### config.mk
export PLATFORM = asap7
export DESIGN_NAME = mul_div_unit
export DESIGN_NICKNAME = d
export VERILOG_FILES = /design/src/rtl/mul_div_unit.sv
export SDC_FILE = /design/constraint.sdc
export NUM_CORES = 1
export LEC_CHECK = 0
export BUFFER_PORTS_ARGS = -buffer_cell BUFx4_ASAP7_75t_R
export CAP_MARGIN = 15
export CORE_UTILIZATION = 43
export CORNER = TC
export DETAILED_ROUTE_END_ITERATION = 8
export SYNTH_ARGS = -nofsm -noshare
export SYNTH_HDL_FRONTEND = slang
export SYNTH_SLANG_ARGS = --single-unit
export TNS_END_PERCENT = 10
### constraint.sdc
# times in ps, capacitances in fF
create_clock -name clk -period 755 [get_ports clk]
set_input_delay 37.75 -clock clk [delete_from_list [all_inputs] [get_ports clk]]
set_output_delay 37.75 -clock clk [all_outputs]
set_load 2 [all_outputs]
### src/rtl/mul_div_unit.sv
// Iterative MULT/MULTU/DIV/DIVU unit for the EX stage; writes HI/LO WIDTH+2 cycles after start.
// Ports: clk/reset (sync, active-high), start/op/src_a/src_b request, flush abort;
//        stall while busy, done + hilo_we pulse with hi_out/lo_out held until the next done.
module mul_div_unit #(
  parameter int WIDTH = 32
) (
  input  logic             clk,
  input  logic             reset,
  input  logic             start,
  input  logic [1:0]       op,
  input  logic [WIDTH-1:0] src_a,
  input  logic [WIDTH-1:0] src_b,
  input  logic             flush,
  output logic             stall,
  output logic             done,
  output logic [1:0]       hilo_we,
  output logic [WIDTH-1:0] hi_out,
  output logic [WIDTH-1:0] lo_out
);

  localparam int CW = (WIDTH > 1) ? $clog2(WIDTH) : 1;
  localparam logic [CW-1:0] LAST = CW'(WIDTH - 1);

  typedef enum logic [1:0] {IDLE, CALC, FIX} state_t;

  state_t               state_q, state_d;
  logic [CW-1:0]        cnt_q, cnt_d;
  logic                 is_div_q, is_div_d;
  logic                 neg_lo_q, neg_lo_d;   // negate product (MUL) or quotient (DIV)
  logic                 neg_hi_q, neg_hi_d;   // negate remainder (DIV only)
  logic [WIDTH-1:0]     opb_q, opb_d;         // multiplicand magnitude or divisor magnitude
  logic [2*WIDTH-1:0]   acc_q, acc_d;         // MUL: {partial, multiplier}; DIV: {remainder, quotient}
  logic                 done_q, done_d;
  logic [WIDTH-1:0]     hi_q, hi_d;
  logic [WIDTH-1:0]     lo_q, lo_d;

  logic                 sgn_op, a_neg, b_neg;
  logic [WIDTH-1:0]     a_mag, b_mag;
  logic [WIDTH:0]       mul_sum;
  logic [2*WIDTH-1:0]   mul_next;
  logic [WIDTH:0]       div_shift, div_diff;
  logic [2*WIDTH-1:0]   div_next;
  logic [2*WIDTH-1:0]   mul_fix;
  logic [WIDTH-1:0]     quo_fix, rem_fix;

  // Operand conditioning and one iteration step of each algorithm.
  always_comb begin
    sgn_op = ~op[0];
    a_neg  = sgn_op & src_a[WIDTH-1];
    b_neg  = sgn_op & src_b[WIDTH-1];
    a_mag  = a_neg ? -src_a : src_a;
    b_mag  = b_neg ? -src_b : src_b;

    // Shift-add: conditionally add multiplicand into the upper half, then shift right.
    mul_sum  = {1'b0, acc_q[2*WIDTH-1:WIDTH]} + (acc_q[0] ? {1'b0, opb_q} : '0);
    mul_next = {mul_sum, acc_q[WIDTH-1:1]};

    // Restoring divide: bring down the next dividend bit, subtract if it fits.
    div_shift = acc_q[2*WIDTH-1:WIDTH-1];
    div_diff  = div_shift - {1'b0, opb_q};
    div_next  = div_diff[WIDTH] ? {div_shift[WIDTH-1:0], acc_q[WIDTH-2:0], 1'b0}
                                : {div_diff[WIDTH-1:0],  acc_q[WIDTH-2:0], 1'b1};

    mul_fix = neg_lo_q ? -acc_q : acc_q;
    quo_fix = neg_lo_q ? -acc_q[WIDTH-1:0] : acc_q[WIDTH-1:0];
    rem_fix = neg_hi_q ? -acc_q[2*WIDTH-1:WIDTH] : acc_q[2*WIDTH-1:WIDTH];
  end

  always_comb begin
    state_d  = state_q;
    cnt_d    = cnt_q;
    is_div_d = is_div_q;
    neg_lo_d = neg_lo_q;
    neg_hi_d = neg_hi_q;
    opb_d    = opb_q;
    acc_d    = acc_q;
    done_d   = 1'b0;
    hi_d     = hi_q;
    lo_d     = lo_q;

    case (state_q)
      IDLE: begin
        if (start && !flush) begin
          state_d  = CALC;
          cnt_d    = '0;
          is_div_d = op[1];
          if (op[1]) begin
            opb_d    = b_mag;
            acc_d    = {{WIDTH{1'b0}}, a_mag};
            // A zero divisor naturally yields quotient all-ones and remainder |a|;
            // suppressing the quotient fix keeps LO all-ones, the remainder fix restores a.
            neg_lo_d = (a_neg ^ b_neg) & (src_b != '0);
            neg_hi_d = a_neg;
          end else begin
            opb_d    = a_mag;
            acc_d    = {{WIDTH{1'b0}}, b_mag};
            neg_lo_d = a_neg ^ b_neg;
            neg_hi_d = 1'b0;
          end
        end
      end
      CALC: begin
        acc_d = is_div_q ? div_next : mul_next;
        cnt_d = cnt_q + CW'(1);
        if (cnt_q == LAST) state_d = FIX;
      end
      FIX: begin
        state_d = IDLE;
        done_d  = 1'b1;
        if (is_div_q) begin
          hi_d = rem_fix;
          lo_d = quo_fix;
        end else begin
          hi_d = mul_fix[2*WIDTH-1:WIDTH];
          lo_d = mul_fix[WIDTH-1:0];
        end
      end
      default: state_d = IDLE;
    endcase

    // Flush aborts anything in flight, including the result write in FIX.
    if (flush && state_q != IDLE) begin
      state_d = IDLE;
      done_d  = 1'b0;
      hi_d    = hi_q;
      lo_d    = lo_q;
    end
  end

  always_ff @(posedge clk) begin
    if (reset) begin
      state_q  <= IDLE;
      cnt_q    <= '0;
      is_div_q <= 1'b0;
      neg_lo_q <= 1'b0;
      neg_hi_q <= 1'b0;
      opb_q    <= '0;
      acc_q    <= '0;
      done_q   <= 1'b0;
      hi_q     <= '0;
      lo_q     <= '0;
    end else begin
      state_q  <= state_d;
      cnt_q    <= cnt_d;
      is_div_q <= is_div_d;
      neg_lo_q <= neg_lo_d;
      neg_hi_q <= neg_hi_d;
      opb_q    <= opb_d;
      acc_q    <= acc_d;
      done_q   <= done_d;
      hi_q     <= hi_d;
      lo_q     <= lo_d;
    end
  end

  assign stall   = (state_q != IDLE);
  assign done    = done_q;
  assign hilo_we = {2{done_q}};
  assign hi_out  = hi_q;
  assign lo_out  = lo_q;

endmodule

=== Yosys cells after proc, flatten, opt, wreduce, memory -nomap -nowiden ===
Index checks and enable logic that the tools add are counted.

* $add $sub $neg: 8
* Multipliers: 0
* Div/mod/pow operators: 0
* $lt $le $gt $ge: 0
* Equality and inequality tests: 5
* Shift operators: 0
* Muxes and demuxes: 22
* Bitwise logic cells: 6
* Reductions and logical operators: 12

{| class="wikitable"
|+ Operators with widths
! operator !! count
|-
| 32-bit two-way mux || 9
|-
| 64-bit two-way mux || 4
|-
| 32-bit negator || 4
|-
| 64-bit case mux with 2 select lines || 1
|-
| 64-bit negator || 1
|-
| 32-bit by 32-bit adder with 33-bit output || 1
|-
| 33-bit by 32-bit subtractor with 33-bit output || 1
|-
| 32-bit nonzero test || 1
|-
| 5-bit case mux with 2 select lines || 1
|-
| 2-bit AND reduction || 4
|-
| 5-bit by 1-bit adder with 5-bit output, second input constant || 1
|-
| 5-bit == test, second input constant || 1
|-
| 5-bit two-way mux || 1
|-
| 2-bit two-way mux || 2
|-
| 2-bit inequality test, second input constant || 2
|-
| 2-bit case mux with 2 select lines || 1
|-
| 2-bit nonzero test || 2
|-
| 1-bit AND || 3
|-
| 1-bit two-way mux || 3
|-
| 2-bit by 1-bit == test with 1-bit output, second input constant || 1
|-
| 2-bit == test, second input constant || 1
|-
| 1-bit logical AND || 2
|-
| 2-bit logical NOT || 1
|-
| 1-bit NOT || 2
|-
| 3 further kinds || 3
|}

* Register bits: 171
* Latch bits: 0
* RAM bits: 0
* Memory bits (read-only): 0
* Output and inout port bits: 68
* Logic and storage cells: 63
* Memories kept: 0

=== Depth between registers and ports, before layout ===
Gate-level depths: netlist of run 1.

* Depth after elaboration: 6
* Depth in mapped cells: 18

=== Worst setup path after synthesis of run 1 ===
OpenSTA, ideal clock, no wires.

* Path kind: reg-to-reg
* From: register acc_q[0]
* To: register acc_q[53]
* Library setup time: 20.6 ps
* Data arrival time: 606.9 ps
* Slack: 127.5 ps
* Cell stages (with the launch flop): 19
* Period minus slack after synthesis: 627.5 ps
* Cells stage by stage: DFFHQNx1 > BUFx2 > BUFx2 > BUFx2 > BUFx2 > BUFx2 > OR2x2 > FAx1 > INVx1 > OR4x1 > OA21x2 > AO21x1 > AO221x1 > OA22x2 > OAI22x1 > AO21x1 > XNOR2x2 > OA33x2 > OAI21x1

* Word-level cells in the longest chain between the ends: 4

{| class="wikitable"
|+ Ends and longest elaborated chain
! item !! line !! text
|-
| start, declared || 32 || <nowiki>logic [2*WIDTH-1:0] acc_q, acc_d;</nowiki>
|-
| start signal, assigned || 138 || <nowiki>acc_q <= '0;</nowiki>
|-
| start signal, assigned || 149 || <nowiki>acc_q <= acc_d;</nowiki>
|-
| 32-bit two-way mux || 55 || <nowiki>mul_sum = {1'b0, acc_q[2*WIDTH-1:WIDTH]} + (acc_q[0] ? {1'b0, opb_q} : '0);</nowiki>
|-
| 32-bit by 32-bit adder with 33-bit output || 55 ||
|-
| 64-bit two-way mux || 103 || <nowiki>acc_d = is_div_q ? div_next : mul_next;</nowiki>
|-
| 64-bit case mux with 2 select lines || 81 || <nowiki>case (state_q)</nowiki>
|}

Every way passes these cells.
A chain may end at the register's enable or synchronous reset.

=== Worst setup path in the final report of run 1 ===
* From: register acc_q[42]
* To: register acc_q[34]

* Word-level cells in the longest chain between the ends: 4

{| class="wikitable"
|+ Ends and longest elaborated chain
! item !! line !! text
|-
| 33-bit by 32-bit subtractor with 33-bit output || 60 || <nowiki>div_diff = div_shift - {1'b0, opb_q};</nowiki>
|-
| 64-bit two-way mux || 61 || <nowiki>div_next = div_diff[WIDTH] ? {div_shift[WIDTH-1:0], acc_q[WIDTH-2:0], 1'b0}</nowiki>
|-
| 64-bit two-way mux || 103 ||
|-
| 64-bit case mux with 2 select lines || 81 ||
|}

Every way passes these cells.

==> metrics.json, run 1 <==
{
  "setup_viol": 0,
  "timing.critical_path.mode_cell": "XNOR2x2",
  "cts.sinks": 171,
  "leak_pwr_uw": 0.280,
  "antenna-diode-count": 0,
  "boundaryPins": 138,
  "post-route-period-util_pct": 78.4,
  "route.vias.total": 20917,
  "timing.max_slew.rel_slack_pct": 24.0,
  "worst-setup-path-type": "register to register",
  "filler_cell_count": 3104,
  "maximum_number_of_pins_on_one_net_before_global_route_repair": 119,
  "post_drt_via_cell_ratio": 8.69,
  "estimated_wirelength_of_the_detail_placed_design_um": 5380,
  "clock-skew-final_ps": 9.98,
  "first_global_vias": 17709,
  "hold_violations": 0,
  "ys_warn_count": 1,
  "clock_path_buffers": 2,
  "crit_slowest_cell": "DFFHQNx1",
  "cts.clk_slew.worst_paths_ps": 15,
  "drt_first_pass_iters": 4,
  "floorplan.die_area_um2": 707,
  "dpl_worst_slack_ps": 166,
  "dominantRegCellSynth": "DFFHQNx1",
  "timing.final.crit_period_ps": 592,
  "core_area_um2": 596,
  "synthCells": 2224,
  "setup.worst_path.start_class": "register",
  "endpoint_required_time_on_the_critical_path_ps": 816,
  "syn-mean-instance-area_um2": 0.117,
  "critical_path.cell_chain": "INVx1, AO22x1, AO32x1, AO221x1, AOI21x1, OA211x2, XNOR2x2, AND2x2, XNOR2x2, OA222x2, NOR2x1",
  "drv_slew": 0,
  "ir_drop_v": 0.00194,
  "grt_first_pass_wirelength_um": 10500,
  "htree_levels": 4,
  "yosys.area.top_type": "DFFHQNx1",
  "mappedNetlistNets": 2296,
  "crit_arrival_ps": 653,
  "cts_tree": "done",
  "timing.critical_path.slowest_cell_delay_ps": 105,
  "areaGrowthSynthToFinish_pct": 6.60,
  "timing.setup.tns_ps": 0,
  "drt_first_iter_violations": 693,
  "min_path_cells": 4,
  "finalNonFillerCells": 2408,
  "clk_root_buffer_cell": "BUFx8",
  "synth_async_sr_flop_share_pct": 0,
  "core.rowCount": 90,
  "power_uw": 979,
  "power_density_nw_per_um2": 3530,
  "synth_top_area_cells": "DFFHQNx1, XNOR2x2, OA211x2",
  "final_net_count": 2287,
  "detail-route-antenna-nets": 0,
  "grt_setup_unrepaired": "no",
  "mappedNetlistArea_um2": 260,
  "netlist-cell-type-count": 40,
  "routed_wl_um": 7150,
  "initial_core_util_pct": 43.7,
  "fp.dieW_um": 26.6,
  "finalWorstSetupSlack_ps": 163,
  "synth_top_area_share_pct": 19.2,
  "yosys_register_bits": 171,
  "worstRegToRegCells": 11,
  "grt_use_total_pct": 11.9,
  "drc": 0,
  "port_buffers": 137,
  "outcome": "complete, no violations",
  "number_of_instances_in_the_placed_design": 2372,
  "tightestPinTransition_ps": 243,
  "timing.hold.worst.class": "input pin to register",
  "synth.yosys.seq_area_share_pct": 19.2,
  "die-height_um": 26.6,
  "place_congestion": 0.582,
  "clock_latency_ps": 87,
  "max_cap_viol_count": 0,
  "clock.fmax_mhz": 1690,
  "detail_route.wl_per_cell_um": 2.97,
  "path_max_fanout": 38,
  "global_route.overflow_total": 0,
  "critPathCaptureType": "register",
  "cts_made_buffers": 17,
  "drive_gt1_share_pct": 45.2,
  "fin_worst_hold_slack_ps": 10.6
}
[critical path: cells and delay by family, from the launching register on]
family / cells / cell delay [ps]
flops: 1 / 105
compound gates: 6 / 209
xor+xnor: 2 / 115
simple gates: 2 / 63
buf+inv: 1 / 57
[flip-flops by register name, indices dropped and copies added, names as in the netlist]
name and flops:
acc_q 64, cnt_q 5, done 1, hi_out 32, is_div_q 1, lo_out 32, neg_hi_q 1, neg_lo_q 1
opb_q 32, state_q 2
[cells in the final DEF, fill, tap and decap left out, types with 87 or more instances in the layout]
cell	n
XNOR2x2	229
NAND2x1	215
OA211x2	195
INVx1	174
DFFHQNx1	168
AO21x1	149
BUFx4	137
AND2x2	107
OA21x2	105
OR3x1	98
NOR2x1	87
[Yosys cell counts, types with 3 or more instances]
library cell and number:
BUFx2 190, MAJx2 43, XOR2x2 31, AOI22x1 5, AND2x2 107, AND5x1 17, AOI21x1 28, AND3x1 74
OA211x2 195, AND4x1 30, NAND2x1 215, AO21x1 149, XNOR2x2 229, OR2x2 64, OA31x2 3, DFFHQNx1 171
NOR3x1 6, NOR2x1 87, OAI21x1 34, OR4x1 37, OR3x1 98, OA22x2 10, AOI211x1 30, OR5x1 14
AO32x1 28, AO221x1 9, AO22x1 8, INVx1 175, OA21x2 105, NAND3x1 3, OA222x2 11, AO211x2 6
[layout make-up]
class	instances	area [µm²]	area share (%)
multi-input combinational	1688	189	68.1
sequential	171	49.9	18.0
timing repair buffer	162	16.6	5.98
inverter	175	7.67	2.77
clock buffer	21	6.33	2.28
tap	180	5.25	1.89
clock inverter	11	2.76	0.994
[metrics by stage]
stage                     instance area [µm²]  utilization [%]
after floorplan                           260                -
after CTS                                 277             46.5
after detailed placement                  267             44.9
after global routing                      277             46.5
after global placement                    267             44.9
final                                     277             46.5
[worst paths after layout]
path	from	end	slack (ps)
setup / recovery	acc_q[42]$_SDFFE_PP0P_	acc_q[34]$_SDFFE_PP0P_	163
hold / removal	flush	state_q[0]$_SDFFE_PP0P_	11
hold reg to reg	cnt_q[3]$_SDFFE_PP0P_	cnt_q[3]$_SDFFE_PP0P_	71
setup reg to reg	acc_q[42]$_SDFFE_PP0P_	acc_q[34]$_SDFFE_PP0P_	163
[power breakdown]
group / switching, µW / internal (µW)
combinational: 161 / 171
clock: 138 / 190
sequential: 32.4 / 286
total: 332 / 647
[kinds of logic after synthesis]
logic type	after synthesis	share of synthesized area (%)
XOR/XNOR	261	16.1
AND/OR/NAND/NOR	753	26.4
adder cells (fa/ha/maj)	45	2.33
flip-flops	171	19.2
AO/OA/AOI/OAI	629	27.7
buffers and inverters	365	8.27
[routing by layer]
metal | global-route usage, % | vias up | routed length [µm]
M2 | 29.4 | 11739 | 2940
M6 | 0 | 0 | 3
M4 | 3.04 | 129 | 668
M7 | 0 | - | 0
M1 | - | 7757 | -
M3 | 23.3 | 1290 | 3390
M5 | 2.17 | 2 | 138
[timing repair]
item,CTS,global route
setup buffers,0,0
hold endpoints to repair,2,1
hold buffers,2,1
resized for setup,0,0
Power figures use the tool's default switching activity.
==> inputs of run 2 (changes only) <==
==> constraint.sdc (replaced) <==
# times in ps, capacitances in fF
create_clock -name clk -period 500 [get_ports clk]
set_input_delay 25 -clock clk [delete_from_list [all_inputs] [get_ports clk]]
set_output_delay 25 -clock clk [all_outputs]
set_load 2 [all_outputs]
==> run 2 against run 1 <==
Net effect:
- sequential power increased by 44%
- global-route usage increased by 0.25 points
- non-clock buffer count increased by 109
- fmax increased by 19%
- register-to-register slack got worse by 160 ps
- via count increased by 1.9%
- clock skew increased by 14 ps
- clock power increased by 60%
- critical path depth increased by 1
==> metrics.json, run 2 (synthesis gave the netlist of run 1 again) <==
{
  "outcome": "complete, no violations",
  "detail-route-antenna-nets": 0,
  "endpoint_required_time_on_the_critical_path_ps": 571,
  "cts_tree": "done",
  "initial_core_util_pct": 43.7,
  "post-route-period-util_pct": 99.2,
  "timing.setup.tns_ps": 0,
  "antenna-diode-count": 0,
  "grt_use_total_pct": 12.2,
  "leak_pwr_uw": 0.301,
  "clock-skew-final_ps": 24.5,
  "crit_arrival_ps": 567,
  "routed_wl_um": 7250,
  "final_net_count": 2396,
  "number_of_instances_in_the_placed_design": 2474,
  "timing.critical_path.slowest_cell_delay_ps": 81,
  "grt_first_pass_wirelength_um": 10700,
  "maximum_number_of_pins_on_one_net_before_global_route_repair": 90,
  "place_congestion": 0.626,
  "core.rowCount": 90,
  "setup_viol": 0,
  "drt_first_iter_violations": 628,
  "timing.hold.worst.class": "input pin to register",
  "most-common-layout-cells": "XNOR2x2, NAND2x1, OA211x2",
  "crit_slowest_cell": "DFFHQNx3",
  "timing.final.crit_period_ps": 496,
  "critical_path.cell_chain": "BUFx12f, INVx1, BUFx6f, OA211x2, AO32x1, AO211x2, OA21x2, AOI21x1, OA22x2, OR3x1, OA211x2, AO32x1",
  "worst-setup-path-type": "register to register",
  "finalWorstSetupSlack_ps": 3.98,
  "boundaryPins": 138,
  "floorplan.die_area_um2": 707,
  "detail_route.wl_per_cell_um": 2.88,
  "htree_levels": 4,
  "max_cap_viol_count": 0,
  "clock_path_buffers": 2,
  "fp.dieW_um": 26.6,
  "global_route.overflow_total": 0,
  "route.m3.wl_um": 3350,
  "clock_latency_ps": 98,
  "detailroute.wirelength.m4_um": 821,
  "drive_gt1_share_pct": 47.8,
  "port_buffers": 137,
  "drv_slew": 0,
  "route.vias.total": 21315,
  "setup.worst_path.start_class": "register",
  "clock.fmax_mhz": 2020,
  "estimated_wirelength_of_the_detail_placed_design_um": 5610,
  "die-height_um": 26.6,
  "wirelength_m2_um": 2890,
  "areaGrowthSynthToFinish_pct": 10.7,
  "post_drt_via_cell_ratio": 8.47,
  "final_common_cell": "XNOR2x2",
  "core_area_um2": 596,
  "drt_first_pass_iters": 5,
  "drc": 0,
  "dpl_worst_slack_ps": 9.63,
  "largest_register_ff_count": 64,
  "grt_setup_unrepaired": "no",
  "path_max_fanout": 48,
  "first_global_vias": 18607,
  "cts.clk_slew.worst_paths_ps": 17,
  "ir_drop_v": 0.00293,
  "tightestPinTransition_ps": 183,
  "hold_violations": 0,
  "timing.max_slew.rel_slack_pct": 42.8,
  "power_density_nw_per_um2": 5290,
  "cts_made_buffers": 17,
  "cts.sinks": 171,
  "regMostFlops": "acc_q",
  "critPathCaptureType": "register",
  "finalNonFillerCells": 2517,
  "clk_root_buffer_cell": "BUFx8"
}
run 2: cell types whose count changed in the layout (fill, tap and decap cells not counted), sizes merged:
cell and delta:
CKINVDC +2, BUF +107
run 2: layout make-up:
class	count	area [µm²]
clock buffer	19	6.18
clock inverter	13	3.81
fill	3081	308
inverter	175	7.67
multi-input combinational	1688	189
sequential	171	49.9
tap	180	5.25
timing repair buffer	271	26.4
run 2: path summary, 6_finish.rpt:
path / start / endpoint / slack (ps) / cells past startpoint
worst min-delay path: src_a[4] / opb_q[4]$_SDFFE_PP0P_ / 8 / 4
worst max register to register: acc_q[0]$_SDFFE_PP0P_ / acc_q[61]$_SDFFE_PP0P_ / 4 / 12
worst max-delay path: acc_q[0]$_SDFFE_PP0P_ / acc_q[61]$_SDFFE_PP0P_ / 4 / 12
worst min register to register: cnt_q[4]$_SDFFE_PP0P_ / state_q[1]$_SDFFE_PP0P_ / 68 / 2
run 2: worst max-delay path: cells and delay by family (launching register included):
| family | cells | cell delay [ps] |
|---|---|---|
| AOI/OAI and AO/OA | 8 | 240 |
| buffers and inverters | 3 | 101 |
| and+or+nand+nor | 1 | 30 |
| DFF | 1 | 81 |
run 2: where the power goes:
group | switching [µW] | internal, µW
sequential | 28.1 | 430
combinational | 264 | 275
clock | 232 | 294
run 2: layer usage:
metal	share of wire [%]	global-route usage, %	up-vias
M2	40	29.9	11739
M3	46	23.3	1435
M6	0	0.0176	4
M1	-	-	7974
M7	0.22	0.237	-
M5	2.4	2.65	4
M4	11	3.20	159
run 2: through the flow:
step                utilization (%)  hold WS, ps  power, µW  instance area [µm²]
global placement               46.5         69.3       1000                  277
finish                         48.3         8.24       1520                  288
detailed placement             46.5         71.2       1000                  277
floorplan                         -         50.5        918                  261
CTS                            48.3       0.0313       1520                  288
global route                   48.3         3.69       1560                  288
run 2: what timing repair did:
item / CTS / global route
hold buffers: 10 / 1
endpoints found under the setup margin: 0 / 2
resized for setup: 0 / 3
setup buffers: 0 / 0
endpoints found under the hold margin: 27 / 1
==> inputs of run 3 (changes only) <==
--- a/config.mk
+++ b/config.mk
@@ -7,9 +7,12 @@
 export LEC_CHECK = 0
 export BUFFER_PORTS_ARGS = -buffer_cell BUFx4_ASAP7_75t_R
 export CAP_MARGIN = 15
-export CORE_UTILIZATION = 43
+export CELL_PAD_IN_SITES_DETAIL_PLACEMENT = 2
+export CELL_PAD_IN_SITES_GLOBAL_PLACEMENT = 2
+export CORE_UTILIZATION = 36
 export CORNER = TC
 export DETAILED_ROUTE_END_ITERATION = 8
+export PLACE_DENSITY_LB_ADDON = 0.1
 export SYNTH_ARGS = -nofsm -noshare
 export SYNTH_HDL_FRONTEND = slang
 export SYNTH_SLANG_ARGS = --single-unit
==> run 3 against run 2 <==
Net effect:
- worst setup slack improved by 3.7 ps
- non-clock buffer count increased by 12
- sequential share of layout area is 0.13 points lower
- utilization down 7.9 points
- final cell count rose by 3.2%
- worst hold slack got worse by 3.6 ps
- total power hardly changed
- count of clock-buffer cells in the layout stayed put
- clock skew is 13 ps lower
- via count increased by 1.6%
- highest routed layer unchanged
==> metrics.json, run 3 (synthesis gave the netlist of run 1 again) <==
{
  "crit_slowest_cell": "DFFHQNx3",
  "global_route.overflow_total": 0,
  "leak_pwr_uw": 0.303,
  "cts.sinks": 171,
  "route.vias.total": 21650,
  "routed_wl_um": 8620,
  "filler_cell_count": 4445,
  "detailroute.wirelength.m4_um": 547,
  "drv_slew": 0,
  "hp-start": "src_a[2]",
  "holdPathEnd": "opb_q[2]$_SDFFE_PP0P_",
  "finalWorstSetupSlack_ps": 7.65,
  "grt_use_total_pct": 12.2,
  "fin_worst_hold_slack_ps": 4.69,
  "boundaryPins": 138,
  "drt_first_pass_iters": 4,
  "regMostFlops": "acc_q",
  "die-height_um": 28.9,
  "ff2ff_setup_slack_ps": 8,
  "detail_route.wl_per_cell_um": 3.32,
  "place_congestion": 0.597,
  "clock_path_buffers": 2,
  "power_density_nw_per_um2": 5240,
  "antenna-diode-count": 0,
  "clock.fmax_mhz": 2030,
  "initial_core_util_pct": 36.3,
  "critical_path.reg2reg.startpoint": "acc_q[0]$_SDFFE_PP0P_",
  "maximum_number_of_pins_on_one_net_before_global_route_repair": 106,
  "max_cap_viol_count": 0,
  "fp.dieW_um": 28.9,
  "timing.critical_path.slowest_cell_delay_ps": 83,
  "timing.final.crit_period_ps": 492,
  "hold_violations": 0,
  "core_area_um2": 717,
  "critical-path-top-delay-family": "compound AO/OA/AOI/OAI gates",
  "first_global_vias": 19961,
  "timing.max_slew.rel_slack_pct": 5.27,
  "final_common_cell": "XNOR2x2",
  "grt_first_pass_wirelength_um": 12400,
  "min_path_cells": 4,
  "crit_arrival_ps": 567,
  "path_max_fanout": 42,
  "route.m3.wl_um": 4150,
  "post-route-period-util_pct": 98.5,
  "end_of_flow_core_utilization_pct": 40.4,
  "critPathCaptureType": "register",
  "ir_drop_v": 0.00348,
  "worstRegToRegCells": 12,
  "post_drt_via_cell_ratio": 8.34,
  "timing.critical_path.mode_cell": "AO21x1",
  "wirelength_m2_um": 3770,
  "clock-skew-final_ps": 11.7,
  "cts_made_buffers": 17,
  "cts.clk_slew.worst_paths_ps": 17,
  "most-common-layout-cells": "XNOR2x2, NAND2x1, OA211x2",
  "estimated_wirelength_of_the_detail_placed_design_um": 6680,
  "cts_tree": "done",
  "port_buffers": 137,
  "worst_r2r_endpoint": "acc_q[62]$_SDFFE_PP0P_",
  "areaGrowthSynthToFinish_pct": 11.5,
  "drive_gt1_share_pct": 48.2,
  "grt_setup_unrepaired": "yes",
  "outcome": "complete, no violations",
  "endpoint_required_time_on_the_critical_path_ps": 575,
  "dpl_worst_slack_ps": 3.82,
  "drc": 0,
  "drt_first_iter_violations": 432,
  "core.rowCount": 99,
  "setup_viol": 0,
  "detail-route-antenna-nets": 0,
  "htree_levels": 4,
  "clock_latency_ps": 89,
  "path_buf_inv": 1,
  "tightestPinTransition_ps": 303,
  "floorplan.die_area_um2": 834,
  "worst-setup-path-type": "register to register",
  "setup.worst_path.start_class": "register",
  "final_net_count": 2408,
  "clk_root_buffer_cell": "BUFx8",
  "critical_path.cell_chain": "BUFx24, OA21x2, OR4x1, AO211x2, AO21x1, AO21x1, OAI21x1, AO21x2, AO21x1, XOR2x2, AO22x1, OA211x2",
  "largest_register_ff_count": 64,
  "timing.hold.worst.class": "input pin to register"
}
## run 3: worst reg2reg max path, delay by kind of cell (launching register included)
| family | cells | stage delay [ps] |
|---|---|---|
| simple gates | 1 | 47 |
| compound gates | 9 | 287 |
| buf+inv | 1 | 39 |
| xor+xnor | 1 | 28 |
| flops | 1 | 83 |
## run 3: how the worst max path moves through the flow
stage	start	to	slack, ps	depth (start not counted)
floorplan	acc_q[0]$_SDFFE_PP0P_	acc_q[53]$_SDFFE_PP0P_	-37	18
global placement	src_b[2]	acc_q[30]$_SDFFE_PP0P_	3	12
detailed placement	src_b[0]	acc_q[30]$_SDFFE_PP0P_	4	12
CTS	acc_q[0]$_SDFFE_PP0P_	acc_q[62]$_SDFFE_PP0P_	2	12
global route	opb_q[0]$_SDFFE_PP0P_	acc_q[41]$_SDFFE_PP0P_	-2	14
finish	acc_q[0]$_SDFFE_PP0P_	acc_q[62]$_SDFFE_PP0P_	8	12
## run 3: timing repair
action	in CTS	in global routing
endpoints found under the setup margin	0	14
gates resized for setup	0	4
hold buffers	8	2
setup buffers	0	1
hold endpoints to repair	23	2
## run 3: final cells by class
type                            count  area [µm²]  area share, %
Inverter                          175        7.70           2.65
Timing Repair Buffer              283        27.8           9.59
Sequential cell                   171        49.9           17.2
Multi-Input combinational cell   1688         189           65.1
Clock buffer                       19        5.82           2.01
Tap cell                          248        7.23           2.49
Clock inverter                     13        2.84          0.980
## run 3: routing by layer
metal,global-route usage [%],share of wire (%)
M2,30.6,44
M3,24.4,48
M4,1.78,6.3
M5,1.98,1.7
M6,0,0
M7,0.114,0.10
## run 3: power by group
group	leakage, µW	switching, µW	internal (µW)	total [µW]
clock network	0.0118	230	273	504
logic	0.253	281	280	561
registers	0.0381	26.0	430	456
total	0.303	537	984	1520
## run 3: stage by stage
step                      std cells  area, µm²  setup TNS (ps)  power (µW)
after detailed placement       2553        280               0        1020
after CTS                      2593        289               0        1520
after global routing           2597        290           -2.39        1560
after global placement         2553        280               0        1020
after floorplan                2224        261           -67.7         918
final                          2597        290               0        1520
